`config.mk`:
```
export PLATFORM = asap7
export DESIGN_NAME = fetch_sequencer
export DESIGN_NICKNAME = d
export VERILOG_FILES = /design/src/rtl/fetch_sequencer.sv
export SDC_FILE = /design/constraint.sdc
export NUM_CORES = 1
export LEC_CHECK = 0
export BUFFER_PORTS_ARGS = -buffer_cell BUFx2_ASAP7_75t_R
export CAP_MARGIN = 0
export CORE_ASPECT_RATIO = 1.1
export CORE_MARGIN = 1
export CORE_UTILIZATION = 58
export CORNER = BC
export CTS_CLUSTER_SIZE = 25
export DETAILED_ROUTE_END_ITERATION = 12
export PLACE_DENSITY = 0.88
export SLEW_MARGIN = 20
export SYNTH_ARGS = -nofsm -noshare
export SYNTH_HDL_FRONTEND = slang
export SYNTH_SLANG_ARGS = --single-unit
```
`constraint.sdc`:
```
# times in ps, capacitances in fF
create_clock -name clk -period 530 [get_ports clk]
set_input_delay 53 -clock clk [delete_from_list [all_inputs] [get_ports clk]]
set_output_delay 53 -clock clk [all_outputs]
set_load 1 [all_outputs]
```
`src/rtl/fetch_sequencer.sv`:
```
// fetch_sequencer
//   Fetch stage of the nic8 CPU. Owns the program counter, the instruction
//   register and the fetch/execute phase machine. Consumes the decoder's
//   strobes during EXEC to choose the next PC/IR/phase, and freezes when an
//   instruction jumps to its own address (halt idiom).
//
// Ports
//   clk        system clock, rising-edge
//   reset      synchronous, active-high
//   run        1 = advance, 0 = hold in FETCH
//   romData    ROM output at address pc
//   bus        data bus during EXEC (jump target / IR-load source)
//   loadBarIR  active-low: instruction destination is IR
//   assertRom  active-high: instruction consumes an immediate from ROM
//   doJumpBar  active-low: instruction takes a jump
//   pc         ROM address
//   ir         current instruction to the decoder
//   execPhase  0 = FETCH, 1 = EXEC
//   instrAddr  address the current ir was fetched from
//   halted     jump-to-self detected, sequencer frozen
//
// state | meaning
// ------+------------------------------------------------------------
// FETCH | latch romData into ir, advance pc (or hold while run = 0)
// EXEC  | apply decoder strobes: jump / immediate / IR reload
// HALT  | jump-to-self seen; everything frozen until reset

module fetch_sequencer #(
    parameter logic [7:0] RESET_PC = 8'h00
) (
    input  logic       clk,
    input  logic       reset,
    input  logic       run,
    input  logic [7:0] romData,
    input  logic [7:0] bus,
    input  logic       loadBarIR,
    input  logic       assertRom,
    input  logic       doJumpBar,
    output logic [7:0] pc,
    output logic [7:0] ir,
    output logic       execPhase,
    output logic [7:0] instrAddr,
    output logic       halted
);

    typedef enum logic [1:0] {
        FETCH = 2'd0,
        EXEC  = 2'd1,
        HALT  = 2'd2
    } seqState_e;

    seqState_e  state;
    seqState_e  stateNext;
    logic [7:0] pcNext;
    logic [7:0] irNext;
    logic [7:0] instrAddrNext;
    logic       jumpTaken;
    logic       selfJump;

    assign jumpTaken = ~doJumpBar;
    // Halt compares against the instruction's own address, not pc, so an
    // immediate-operand jump back to itself is caught as well.
    assign selfJump  = jumpTaken && (bus == instrAddr);

    always_ff @(posedge clk) begin
        if (reset) begin
            state     <= FETCH;
            pc        <= RESET_PC;
            ir        <= 8'h00;
            instrAddr <= 8'h00;
        end else begin
            state     <= stateNext;
            pc        <= pcNext;
            ir        <= irNext;
            instrAddr <= instrAddrNext;
        end
    end

    always_comb begin
        stateNext     = state;
        pcNext        = pc;
        irNext        = ir;
        instrAddrNext = instrAddr;
        case (state)
            FETCH: begin
                if (run) begin
                    irNext        = romData;
                    instrAddrNext = pc;
                    pcNext        = pc + 8'd1;
                    stateNext     = EXEC;
                end
            end
            EXEC: begin
                if (selfJump) begin
                    stateNext = HALT;
                end else begin
                    // A jump wins over an immediate increment.
                    if (jumpTaken) begin
                        pcNext = bus;
                    end else if (assertRom) begin
                        pcNext = pc + 8'd1;
                    end
                    // IR reload: the loaded byte executes next cycle with
                    // no ROM fetch; it is attributed to the pre-update pc.
                    if (!loadBarIR) begin
                        irNext        = bus;
                        instrAddrNext = pc;
                    end else begin
                        stateNext = FETCH;
                    end
                end
            end
            HALT: begin
                stateNext = HALT;
            end
            default: begin
                stateNext = FETCH;
            end
        endcase
    end

    assign execPhase = (state == EXEC);
    assign halted    = (state == HALT);

endmodule

```
# Yosys cells after proc, flatten, opt, wreduce, memory -nomap -nowiden
# Cells that the tools add are included.
# Widths: inputs -> output; s select.
# word_totals
register_bits	26
out_inout_bits	26
elab_cells	37
# classes
n_addsub	1
n_eq_ne	8
muxes	17
bitwise_logic	1
reduce_logical	6
# ops
op	n
$mux 8	10
$pmux 8 s2	3
$add 8x1->8 const B	1
$eq 8x8->1	1
$reduce_and 4->1	2
$mux 2	3
$ne 2x2->1 const B	3
$pmux 2 s3	1
$ne 3x2->1 const B	1
$ne 3x3->1 const B	1
$eq 2x1->1 const B	1
$eq 2x2->1 const B	1
$logic_not 2->1	1
$reduce_and 2->1	1
$reduce_bool 2->1	1
$logic_and 1x1->1	1
$not 1->1	1

# Longest topological paths before layout
# Gate-level depths: netlist (run 1).
# depth
depth_word	5
ltp_mapped	7
ltp_nobuf	5

# Worst setup path before layout (run 1)
# Ideal clock, no wire load.
# synth_path
path_kind	input to register
from	in bus[2]
to	reg instrAddr[0]
arrival_time_ps	182.1
path_slack_ps	335.2
cell_stages	6
cell_sequence	XNOR2x2 OR4x1 OA31x2 NOR2x2 BUFx12f AOI211x1
# synth_via
elab_chain_len	4
# synth_lines
item	line_no	source
start: declaration	35	input logic [7:0] bus,
$eq 8x8->1	63	assign selfJump = jumpTaken && (bus == instrAddr);
$logic_and 1x1->1	63	
$ne 2x2->1 (no line)	n/a	
$reduce_and 4->1 (no line)	n/a	
end signal: assignment	75	instrAddr <= instrAddrNext;
end: declaration	42	output logic [7:0] instrAddr,
# Every way passes these cells.
# A chain may end at the register's enable or synchronous reset.

# Worst setup path after layout (run 1)
# layout_path
from	reg state[0]
to	out execPhase
# layout_via
elab_chain_len	1
# layout_lines
item	line_no	source
start: declaration	52	seqState_e state;
start signal: assignment	72	state <= stateNext;
$eq 2x1->1	122	assign execPhase = (state == EXEC);
end: declaration	41	output logic execPhase,
# Every way passes these cells.

==> results of run 1 <==
[area by class of cell]
type                            count  area, sq um  share of cell area
Multi-Input combinational cell    123        14.92              0.5074
Tap cell                           50        1.458             0.04960
Clock buffer                        4       0.3353             0.01141
Timing Repair Buffer               47        3.426              0.1166
Inverter                           38        1.677             0.05704
Sequential cell                    26        7.582              0.2579
[cell usage in the layout (no fill, tap or decap), types with 2 or more instances in the layout]
master and instances:
OR2x2 3, NAND2x1 8, AOI211x1 16, OR4x1 2, OR3x1 13, AND2x2 2
AND3x1 6, OA211x2 8, XOR2x2 4, DFFHQNx1 26, AO21x1 4, INVx1 37
OAI21x1 5, AND4x1 2, OA21x2 14, NOR2x1 8, AOI221x1 2, AO22x1 3
BUFx2 50, AO32x1 6, XNOR2x2 8, AOI21x1 2
[Yosys cell counts, types with 3 or more instances]
master    number  area [sq um]
AND3x1         6        0.5249
AO21x1         4        0.3499
AO22x1         3        0.3937
AO32x1         6        0.6998
AOI211x1      16         2.799
BUFx2          7        0.5103
DFFHQNx1      26         7.582
INVx1         37         1.618
NAND2x1        8        0.6998
NOR2x1         8        0.6998
OA211x2        8        0.9331
OA21x2        14         1.429
OAI21x1        5        0.5832
OR2x2          3        0.2624
OR3x1         13         1.137
XNOR2x2        8         1.283
XOR2x2         4        0.6415
[worst max-delay path by stage]
stage	end	startpoint	slack [ps]
3_5_place_dp	instrAddr[6]	bus[2]	291
4_1_cts	execPhase	state[0]	261
2_1_floorplan	instrAddr[0]	bus[2]	335
6_report	execPhase	state[0]	257
3_3_place_gp	instrAddr[6]	bus[2]	295
5_1_grt	execPhase	state[0]	253
[stage by stage]
stage / worst slack, ps / instances
2_1_floorplan: 335.2 / 196
3_3_place_gp: 294.5 / 284
3_5_place_dp: 290.9 / 284
4_1_cts: 261.4 / 288
5_1_grt: 252.9 / 288
6_report: 257.3 / 288
[registers in the layout (all words and copies together), names as in the netlist]
| register | count |
|---|---|
| instrAddr | 8 |
| ir | 8 |
| pc | 8 |
| state | 2 |
[per-layer routing]
layer	up-vias	GRT usage	wire length [um]	share of wire
M1	767	-	-	-
M2	1007	0.1846	184	0.37
M3	124	0.1779	245	0.49
M4	35	0.02737	42	0.084
M5	0	0.03361	29	0.058
M6	0	0	0	0
M7	-	0	0	0
[cell families after synthesis]
kind of cell	after synthesis	synth area share
XOR/XNOR	12	0.07688
flip-flops	26	0.3029
AO/OA/AOI/OAI	64	0.3460
AND/OR/NAND/NOR	47	0.1730
buffers and inverters	47	0.1013
[worst max-delay path, cell delays in order, from the launching register on]
cell      delay (ps)
DFFHQNx1          65
INVx1             28
NAND2x1           45
INVx1             21
BUFx2             20
[where the power goes]
part	total, mW	leakage, nW	internal [mW]	switching, mW
logic	0.0552	11.6	0.0289	0.0264
clock network	0.0354	0.217	0.0123	0.0231
registers	0.0886	4.21	0.0816	0.00708
total	0.179	16.1	0.123	0.0565
==> flow_metrics.tcl, run 1 <==
set metrics [dict create \
    routed_wl_um 501 \
    netlist_area_sq_um 25.03 \
    fin_crit_sh 0.5146 \
    via_per_inst 6.712 \
    htreeDepth 1 \
    syn_inst 196 \
    clock.fmax_ghz 3.667 \
    r2r_slack_ps 296 \
    grt_overflow 0 \
    yosysWarnings 1 \
    rsz0062_at_grt "no" \
    fin_setup_tns_ps 0 \
    status "finished clean" \
    die_h_um 8.890 \
    nNetsFinal 261 \
    cts_buffers 3 \
    reg2regPathDepth 5 \
    ys_async_sr_fraction 0 \
    whs_path_depth 4 \
    end_kind "output port" \
    path_clk_slew_ps 32 \
    min_from "romData[4]" \
    floorplan.die_area_sq_um 73.47 \
    crit_arrival_ps 220 \
    timing.rr.end "instrAddr[3]" \
    syn_nets 218 \
    place_area_sq_um 29.06 \
    layout_min_cycle_time_ps 272.7 \
    holdBufCountCts 0 \
    ant_nets 0 \
    drc_errors 0 \
    ys_ff_latch 26 \
    start_util 0.5972 \
    tightest_slew_ps 107.2 \
    cts_max_path_buffers 2 \
    ys.flop_type "DFFHQNx1" \
    antenna_cells 0 \
    synth_area_per_cell_sq_um 0.1277 \
    cts-root-buf "BUFx2" \
    yosysSeqAreaShare 0.3029 \
    cts_setup_buffers 0 \
    setup_viol 0 \
    wire_per_inst_um 1.740 \
    final_util 0.7012 \
    port_buffers 47 \
    cts_sinks 26 \
    ir_worst_vdd_mv 1.586 \
    die_w_um 8.264 \
    drtIter0Drc 102 \
    synth.distinct_cells 32 \
    core_sq_um 41.92 \
    drv_cap 0 \
    reg2reg_from "state[0]" \
    final.fill_count 221 \
    hold_path.class "in2reg" \
    drive_above_1_share 0.3992 \
    hpwlAfterDp_um 395.2 \
    powerDensity_nw_per_um2 6099 \
    power_mw 0.1793 \
    pin_count 48 \
    final_hold_viol_count 0 \
    vias 1933 \
    holdWs_ps 39.99 \
    fp-row-count 25 \
    report.final.slew_viol_count 0 \
    ctsResizeCount 0 \
    hold_end "ir[4]" \
    grt_pass1_vias 1865 \
    crit_fanout 11 \
    crit_required_ps 477 \
    first_pass_iters 2 \
    p_leak_nw 16.06 \
    grt_pass1_wl_um 827 \
    cts_tree "done" \
    area_growth_pct 17.41 \
    gr-usage-all-layers 0.08740 \
    relSlewSlack 0.6651 \
    start_kind "register" \
    fin_area_sq_um 29.39 \
    routabilityCongestion 0.4907 \
    insertion_delay_ps 38 \
    path_class "reg2out" \
    grt_max_degree 27 \
    finClkSkew_ps 3.752 \
]
Note: power is estimated with default switching activity, not from simulation.
==> run 2, diff against run 1 <==
--- a/config.mk
+++ b/config.mk
@@ -9,11 +9,11 @@
 export CAP_MARGIN = 0
 export CORE_ASPECT_RATIO = 1.1
 export CORE_MARGIN = 1
-export CORE_UTILIZATION = 58
+export CORE_UTILIZATION = 49
 export CORNER = BC
 export CTS_CLUSTER_SIZE = 25
 export DETAILED_ROUTE_END_ITERATION = 12
-export PLACE_DENSITY = 0.88
+export PLACE_DENSITY = 0.8
 export SLEW_MARGIN = 20
 export SYNTH_ARGS = -nofsm -noshare
 export SYNTH_HDL_FRONTEND = slang
==> constraint.sdc (replaced) <==
# times in ps, capacitances in fF
create_clock -name clk -period 227 [get_ports clk]
set_input_delay 22.7 -clock clk [delete_from_list [all_inputs] [get_ports clk]]
set_output_delay 22.7 -clock clk [all_outputs]
set_load 1 [all_outputs]
==> run 2 against run 1 <==
  * Utilization shrank 8.6 points
  * Routed wire length grew 2.2%
  * Clock skew shrank 0.61 ps
  * Cell count grew 4.5%
  * Worst hold slack lost 31 ps
  * Clock-buffer cell count shrank 1
  * Clock power grew 91%
  * Die area grew 14%
==> flow_metrics.tcl, run 2 (synthesis gave the netlist of run 1 again) <==
set metrics [dict create \
    layout_commonest_cell "BUFx2" \
    rsz0062_at_grt "no" \
    gr-usage-all-layers 0.07910 \
    vias 1936 \
    htreeDepth 1 \
    path_clk_slew_ps 30 \
    via_per_inst 6.432 \
    setup_viol 0 \
    cts_sinks 26 \
    wl_m2_um 188 \
    port_buffers 47 \
    layout_common_cells "BUFx2, INVx1, DFFHQNx1" \
    ir_worst_vdd_mv 3.019 \
    grt_use_m2 0.1727 \
    nNetsFinal 271 \
    p_leak_nw 17.08 \
    end_kind "register" \
    crit_required_ps 260 \
    cts-root-buf "BUFx2" \
    first_pass_iters 2 \
    cts_buffers 3 \
    report.final.slew_viol_count 0 \
    powerDensity_nw_per_um2 13460 \
    fp-row-count 27 \
    r2r_slack_ps 19 \
    grt_pass1_vias 1870 \
    top_usage_layer "M2" \
    gr-usage-m3 0.1548 \
    drive_above_1_share 0.4211 \
    core_sq_um 49.21 \
    holdBufCountCts 0 \
    use_m4 0.02415 \
    start_kind "register" \
    path_class "reg2reg" \
    drtIter0Drc 54 \
    wire_per_inst_um 1.701 \
    ant_nets 0 \
    insertion_delay_ps 37 \
    cts_max_path_buffers 2 \
    reg_top3 "instrAddr x8, ir x8, pc x8" \
    area_growth_pct 20.91 \
    grt_max_degree 18 \
    cts_setup_buffers 0 \
    hpwlAfterDp_um 413.1 \
    fin_crit_sh 0.9160 \
    grt_overflow 0 \
    ctsResizeCount 0 \
    routabilityCongestion 0.4907 \
    die_w_um 8.815 \
    layout_min_cycle_time_ps 207.9 \
    hold_path.class "in2reg" \
    cts_tree "done" \
    finClkSkew_ps 3.142 \
    tightest_slew_ps 69.11 \
    crit_arrival_ps 241 \
    crit_fanout 17 \
    wl_m3_um 248 \
    wl_m4_um 47 \
    final_util 0.6151 \
    final_hold_viol_count 0 \
    start_util 0.5087 \
    pin_count 48 \
    floorplan.die_area_sq_um 83.72 \
    fin_setup_tns_ps 0 \
    drv_cap 0 \
    drc_errors 0 \
    relSlewSlack 0.7840 \
    grt_pass1_wl_um 846 \
    status "finished clean" \
    clock.fmax_ghz 4.809 \
    die_h_um 9.497 \
    routed_wl_um 512 \
    antenna_cells 0 \
]
run 2: cell types whose count changed in the layout (fill, tap and decap cells not counted):
cell	delta
BUFx4f	-1
BUFx3	+10
run 2: through the flow:
step	instances	total power [mW]	hold slack (ps)	worst slack, ps	area, sq um
detailed placement	298	0.3462	40.18	19.69	30.05
global placement	298	0.3456	40.45	22.35	30.05
CTS	301	0.4090	7.845	21.12	30.27
finish	301	0.4073	8.883	19.06	30.27
floorplan	196	0.3113	38.55	35.45	25.03
global route	301	0.4201	9.063	12.07	30.27
run 2: layer usage:
| layer | share of wire | vias to the layer above |
|---|---|---|
| M1 | - | 786 |
| M6 | 0 | 0 |
| M4 | 0.092 | 34 |
| M2 | 0.37 | 1005 |
| M3 | 0.48 | 111 |
| M7 | 0 | - |
| M5 | 0.055 | 0 |
run 2: final cells by class:
cell class	count	area, sq um
sequential	26	7.582
fill	277	18.94
multi-input combinational	123	14.92
inverter	38	1.677
timing repair buffer	57	4.301
clock buffer	3	0.2187
tap	54	1.575
run 2: critical path: stages, from the launching register on:
cell      delay, ps
DFFHQNx1         52
XNOR2x2          29
OR4x1            28
OA31x2           28
NOR2x2           36
AOI211x1         25
run 2: power breakdown:
part	total, mW	internal (mW)	switching (mW)
sequential	0.204	0.190	0.0134
clock	0.0677	0.0182	0.0495
combinational	0.136	0.0706	0.0653
total	0.407	0.279	0.128
run 2: path summary, 6_finish.rpt:
path                     start      endpoint  cells past startpoint
setup / recovery  instrAddr[2]  instrAddr[6]                      5
hold / removal           reset         ir[6]                      2
hold reg to reg          ir[7]         ir[7]                      1
setup reg to reg  instrAddr[2]  instrAddr[6]                      5
==> run 3, diff against run 2 <==
--- a/config.mk
+++ b/config.mk
@@ -18,3 +18,4 @@
 export SYNTH_ARGS = -nofsm -noshare
 export SYNTH_HDL_FRONTEND = slang
 export SYNTH_SLANG_ARGS = --single-unit
+export TNS_END_PERCENT = 20
==> constraint.sdc (replaced) <==
# times in ps, capacitances in fF
create_clock -name clk -period 227 [get_ports clk]
set_input_delay 0 -clock clk [delete_from_list [all_inputs] [get_ports clk]]
set_output_delay 0 -clock clk [all_outputs]
set_load 1 [all_outputs]
==> run 3 against run 2 <==
  * Sequential power hardly changed
  * Die area is the same
  * Cell area rose by 4.0%
  * Via count grew 4.6%
  * Total power rose by 1.8%
  * Sequential share of layout area fell by 0.96 points
  * Sequential cell count unchanged
  * Register-to-register slack barely moved
  * Clock-buffer cell count did not move
  * Clock power rose by 0.6%
  * Critical endpoint is now instrAddr[1]
==> flow_metrics.tcl, run 3 (synthesis gave the netlist of run 1 again) <==
set metrics [dict create \
    status "finished clean" \
    die_w_um 8.815 \
    routed_wl_um 516 \
    hold_end "pc[0]" \
    reg_top3 "instrAddr x8, ir x8, pc x8" \
    ir_worst_vdd_mv 2.930 \
    routabilityCongestion 0.4905 \
    crit_path_max_incr_delay_ps 52 \
    gr-usage-all-layers 0.07914 \
    cts-root-buf "BUFx2" \
    hpwlAfterDp_um 408.6 \
    clock.fmax_ghz 4.812 \
    cts_setup_buffers 0 \
    cts_buffers 3 \
    reg2regPathDepth 5 \
    final_hold_viol_count 0 \
    p_leak_nw 17.65 \
    cts_max_path_buffers 2 \
    fin_cells 318 \
    drive_above_1_share 0.4583 \
    tightest_slew_ps 68.79 \
    area_growth_pct 25.74 \
    path_cells "XNOR2x2, OR4x1, OA31x2, NOR2x2, AOI211x1" \
    layout_min_cycle_time_ps 207.8 \
    crit_fanout 17 \
    wl_m3_um 250 \
    grt_pass1_vias 1954 \
    drtIter0Drc 15 \
    setup_viol 0 \
    start_kind "register" \
    nNetsFinal 288 \
    power_mw 0.4147 \
    ant_nets 0 \
    crit_buf_inv 0 \
    report.final.slew_viol_count 0 \
    holdBufCountCts 19 \
    fin_crit_sh 0.9154 \
    holdWs_ps 0.8888 \
    timing.rr.end "instrAddr[1]" \
    grt_overflow 0 \
    wl_m2_um 188 \
    core_sq_um 49.21 \
    floorplan.die_area_sq_um 83.72 \
    path_clk_slew_ps 30 \
    crit_family "simple AND/OR/NAND/NOR gates" \
    layout_common_cells "BUFx2, INVx1, DFFHQNx1" \
    wire_per_inst_um 1.623 \
    path_class "reg2reg" \
    htreeDepth 1 \
    start_util 0.5087 \
    via_per_inst 6.368 \
    die_h_um 9.497 \
    final.fill_count 281 \
    fp-row-count 27 \
    pin_count 48 \
    whs_path_depth 4 \
    layout_commonest_cell "BUFx2" \
    wl_m4_um 48 \
    grt_pass1_wl_um 845 \
    r2r_slack_ps 19 \
    end_kind "register" \
    drc_errors 0 \
    antenna_cells 0 \
    crit_required_ps 260 \
    placed_cells 296 \
    ctsResizeCount 0 \
    relSlewSlack 0.7850 \
    fin_setup_tns_ps 0 \
    min_from "bus[0]" \
    port_buffers 47 \
    powerDensity_nw_per_um2 13170 \
    insertion_delay_ps 37 \
    hold_path.class "in2reg" \
    rsz0062_at_grt "no" \
    slowest_stage "DFFHQNx1" \
    drv_cap 0 \
    grt_max_degree 18 \
    first_pass_iters 3 \
    reg2reg_from "instrAddr[2]" \
    cts_tree "done" \
    cp_num_cells 5 \
    vias 2025 \
    finClkSkew_ps 3.173 \
    crit_arrival_ps 241 \
    cts_sinks 26 \
]
==> run 3: changes by cell type in the layout (fill, tap and decap cells not counted), sizes merged <==
cell,before,now
BUF,60,77
==> run 3: worst reg2reg max path, delay by kind of cell, from the launching register on <==
family,cells,stage delay (ps)
compound gates,2,58
flops,1,52
simple gates,2,65
xor+xnor,1,29
==> run 3: worst max path at each step <==
stage / slack [ps] / to / from
final: 19 / instrAddr[1] / instrAddr[2]
after detailed placement: 18 / instrAddr[4] / instrAddr[2]
after floorplan: 35 / instrAddr[0] / instrAddr[2]
after global routing: 14 / instrAddr[1] / instrAddr[2]
after CTS: 22 / instrAddr[1] / instrAddr[2]
after global placement: 22 / instrAddr[3] / instrAddr[2]
==> run 3: final cells by class <==
class | count | area, sq um | area share
Multi-Input combinational cell | 123 | 14.92 | 0.4738
Sequential cell | 26 | 7.582 | 0.2409
Tap cell | 54 | 1.575 | 0.05002
Timing Repair Buffer | 74 | 5.511 | 0.1751
Inverter | 38 | 1.677 | 0.05327
Clock buffer | 3 | 0.2187 | 0.006948
==> run 3: per-layer routing <==
metal	track usage	share of wire
M2	0.1682	0.36
M3	0.1575	0.48
M4	0.02514	0.093
M5	0.03387	0.054
M6	0	0
M7	0	0
==> run 3: power breakdown <==
part           internal (mW)  switching (mW)
Sequential             0.190          0.0140
Clock                 0.0182          0.0498
Combinational         0.0757          0.0665
Total                  0.284           0.130
==> run 3: metrics by stage <==
stage                     setup slack [ps]  utilization  instance area, sq um
after floorplan                      35.45            -                 25.03
after global placement               22.01       0.6071                 29.87
after detailed placement             18.26       0.6071                 29.87
after CTS                            21.57       0.6397                 31.48
after global routing                 13.62       0.6397                 31.48
final                                19.21       0.6397                 31.48
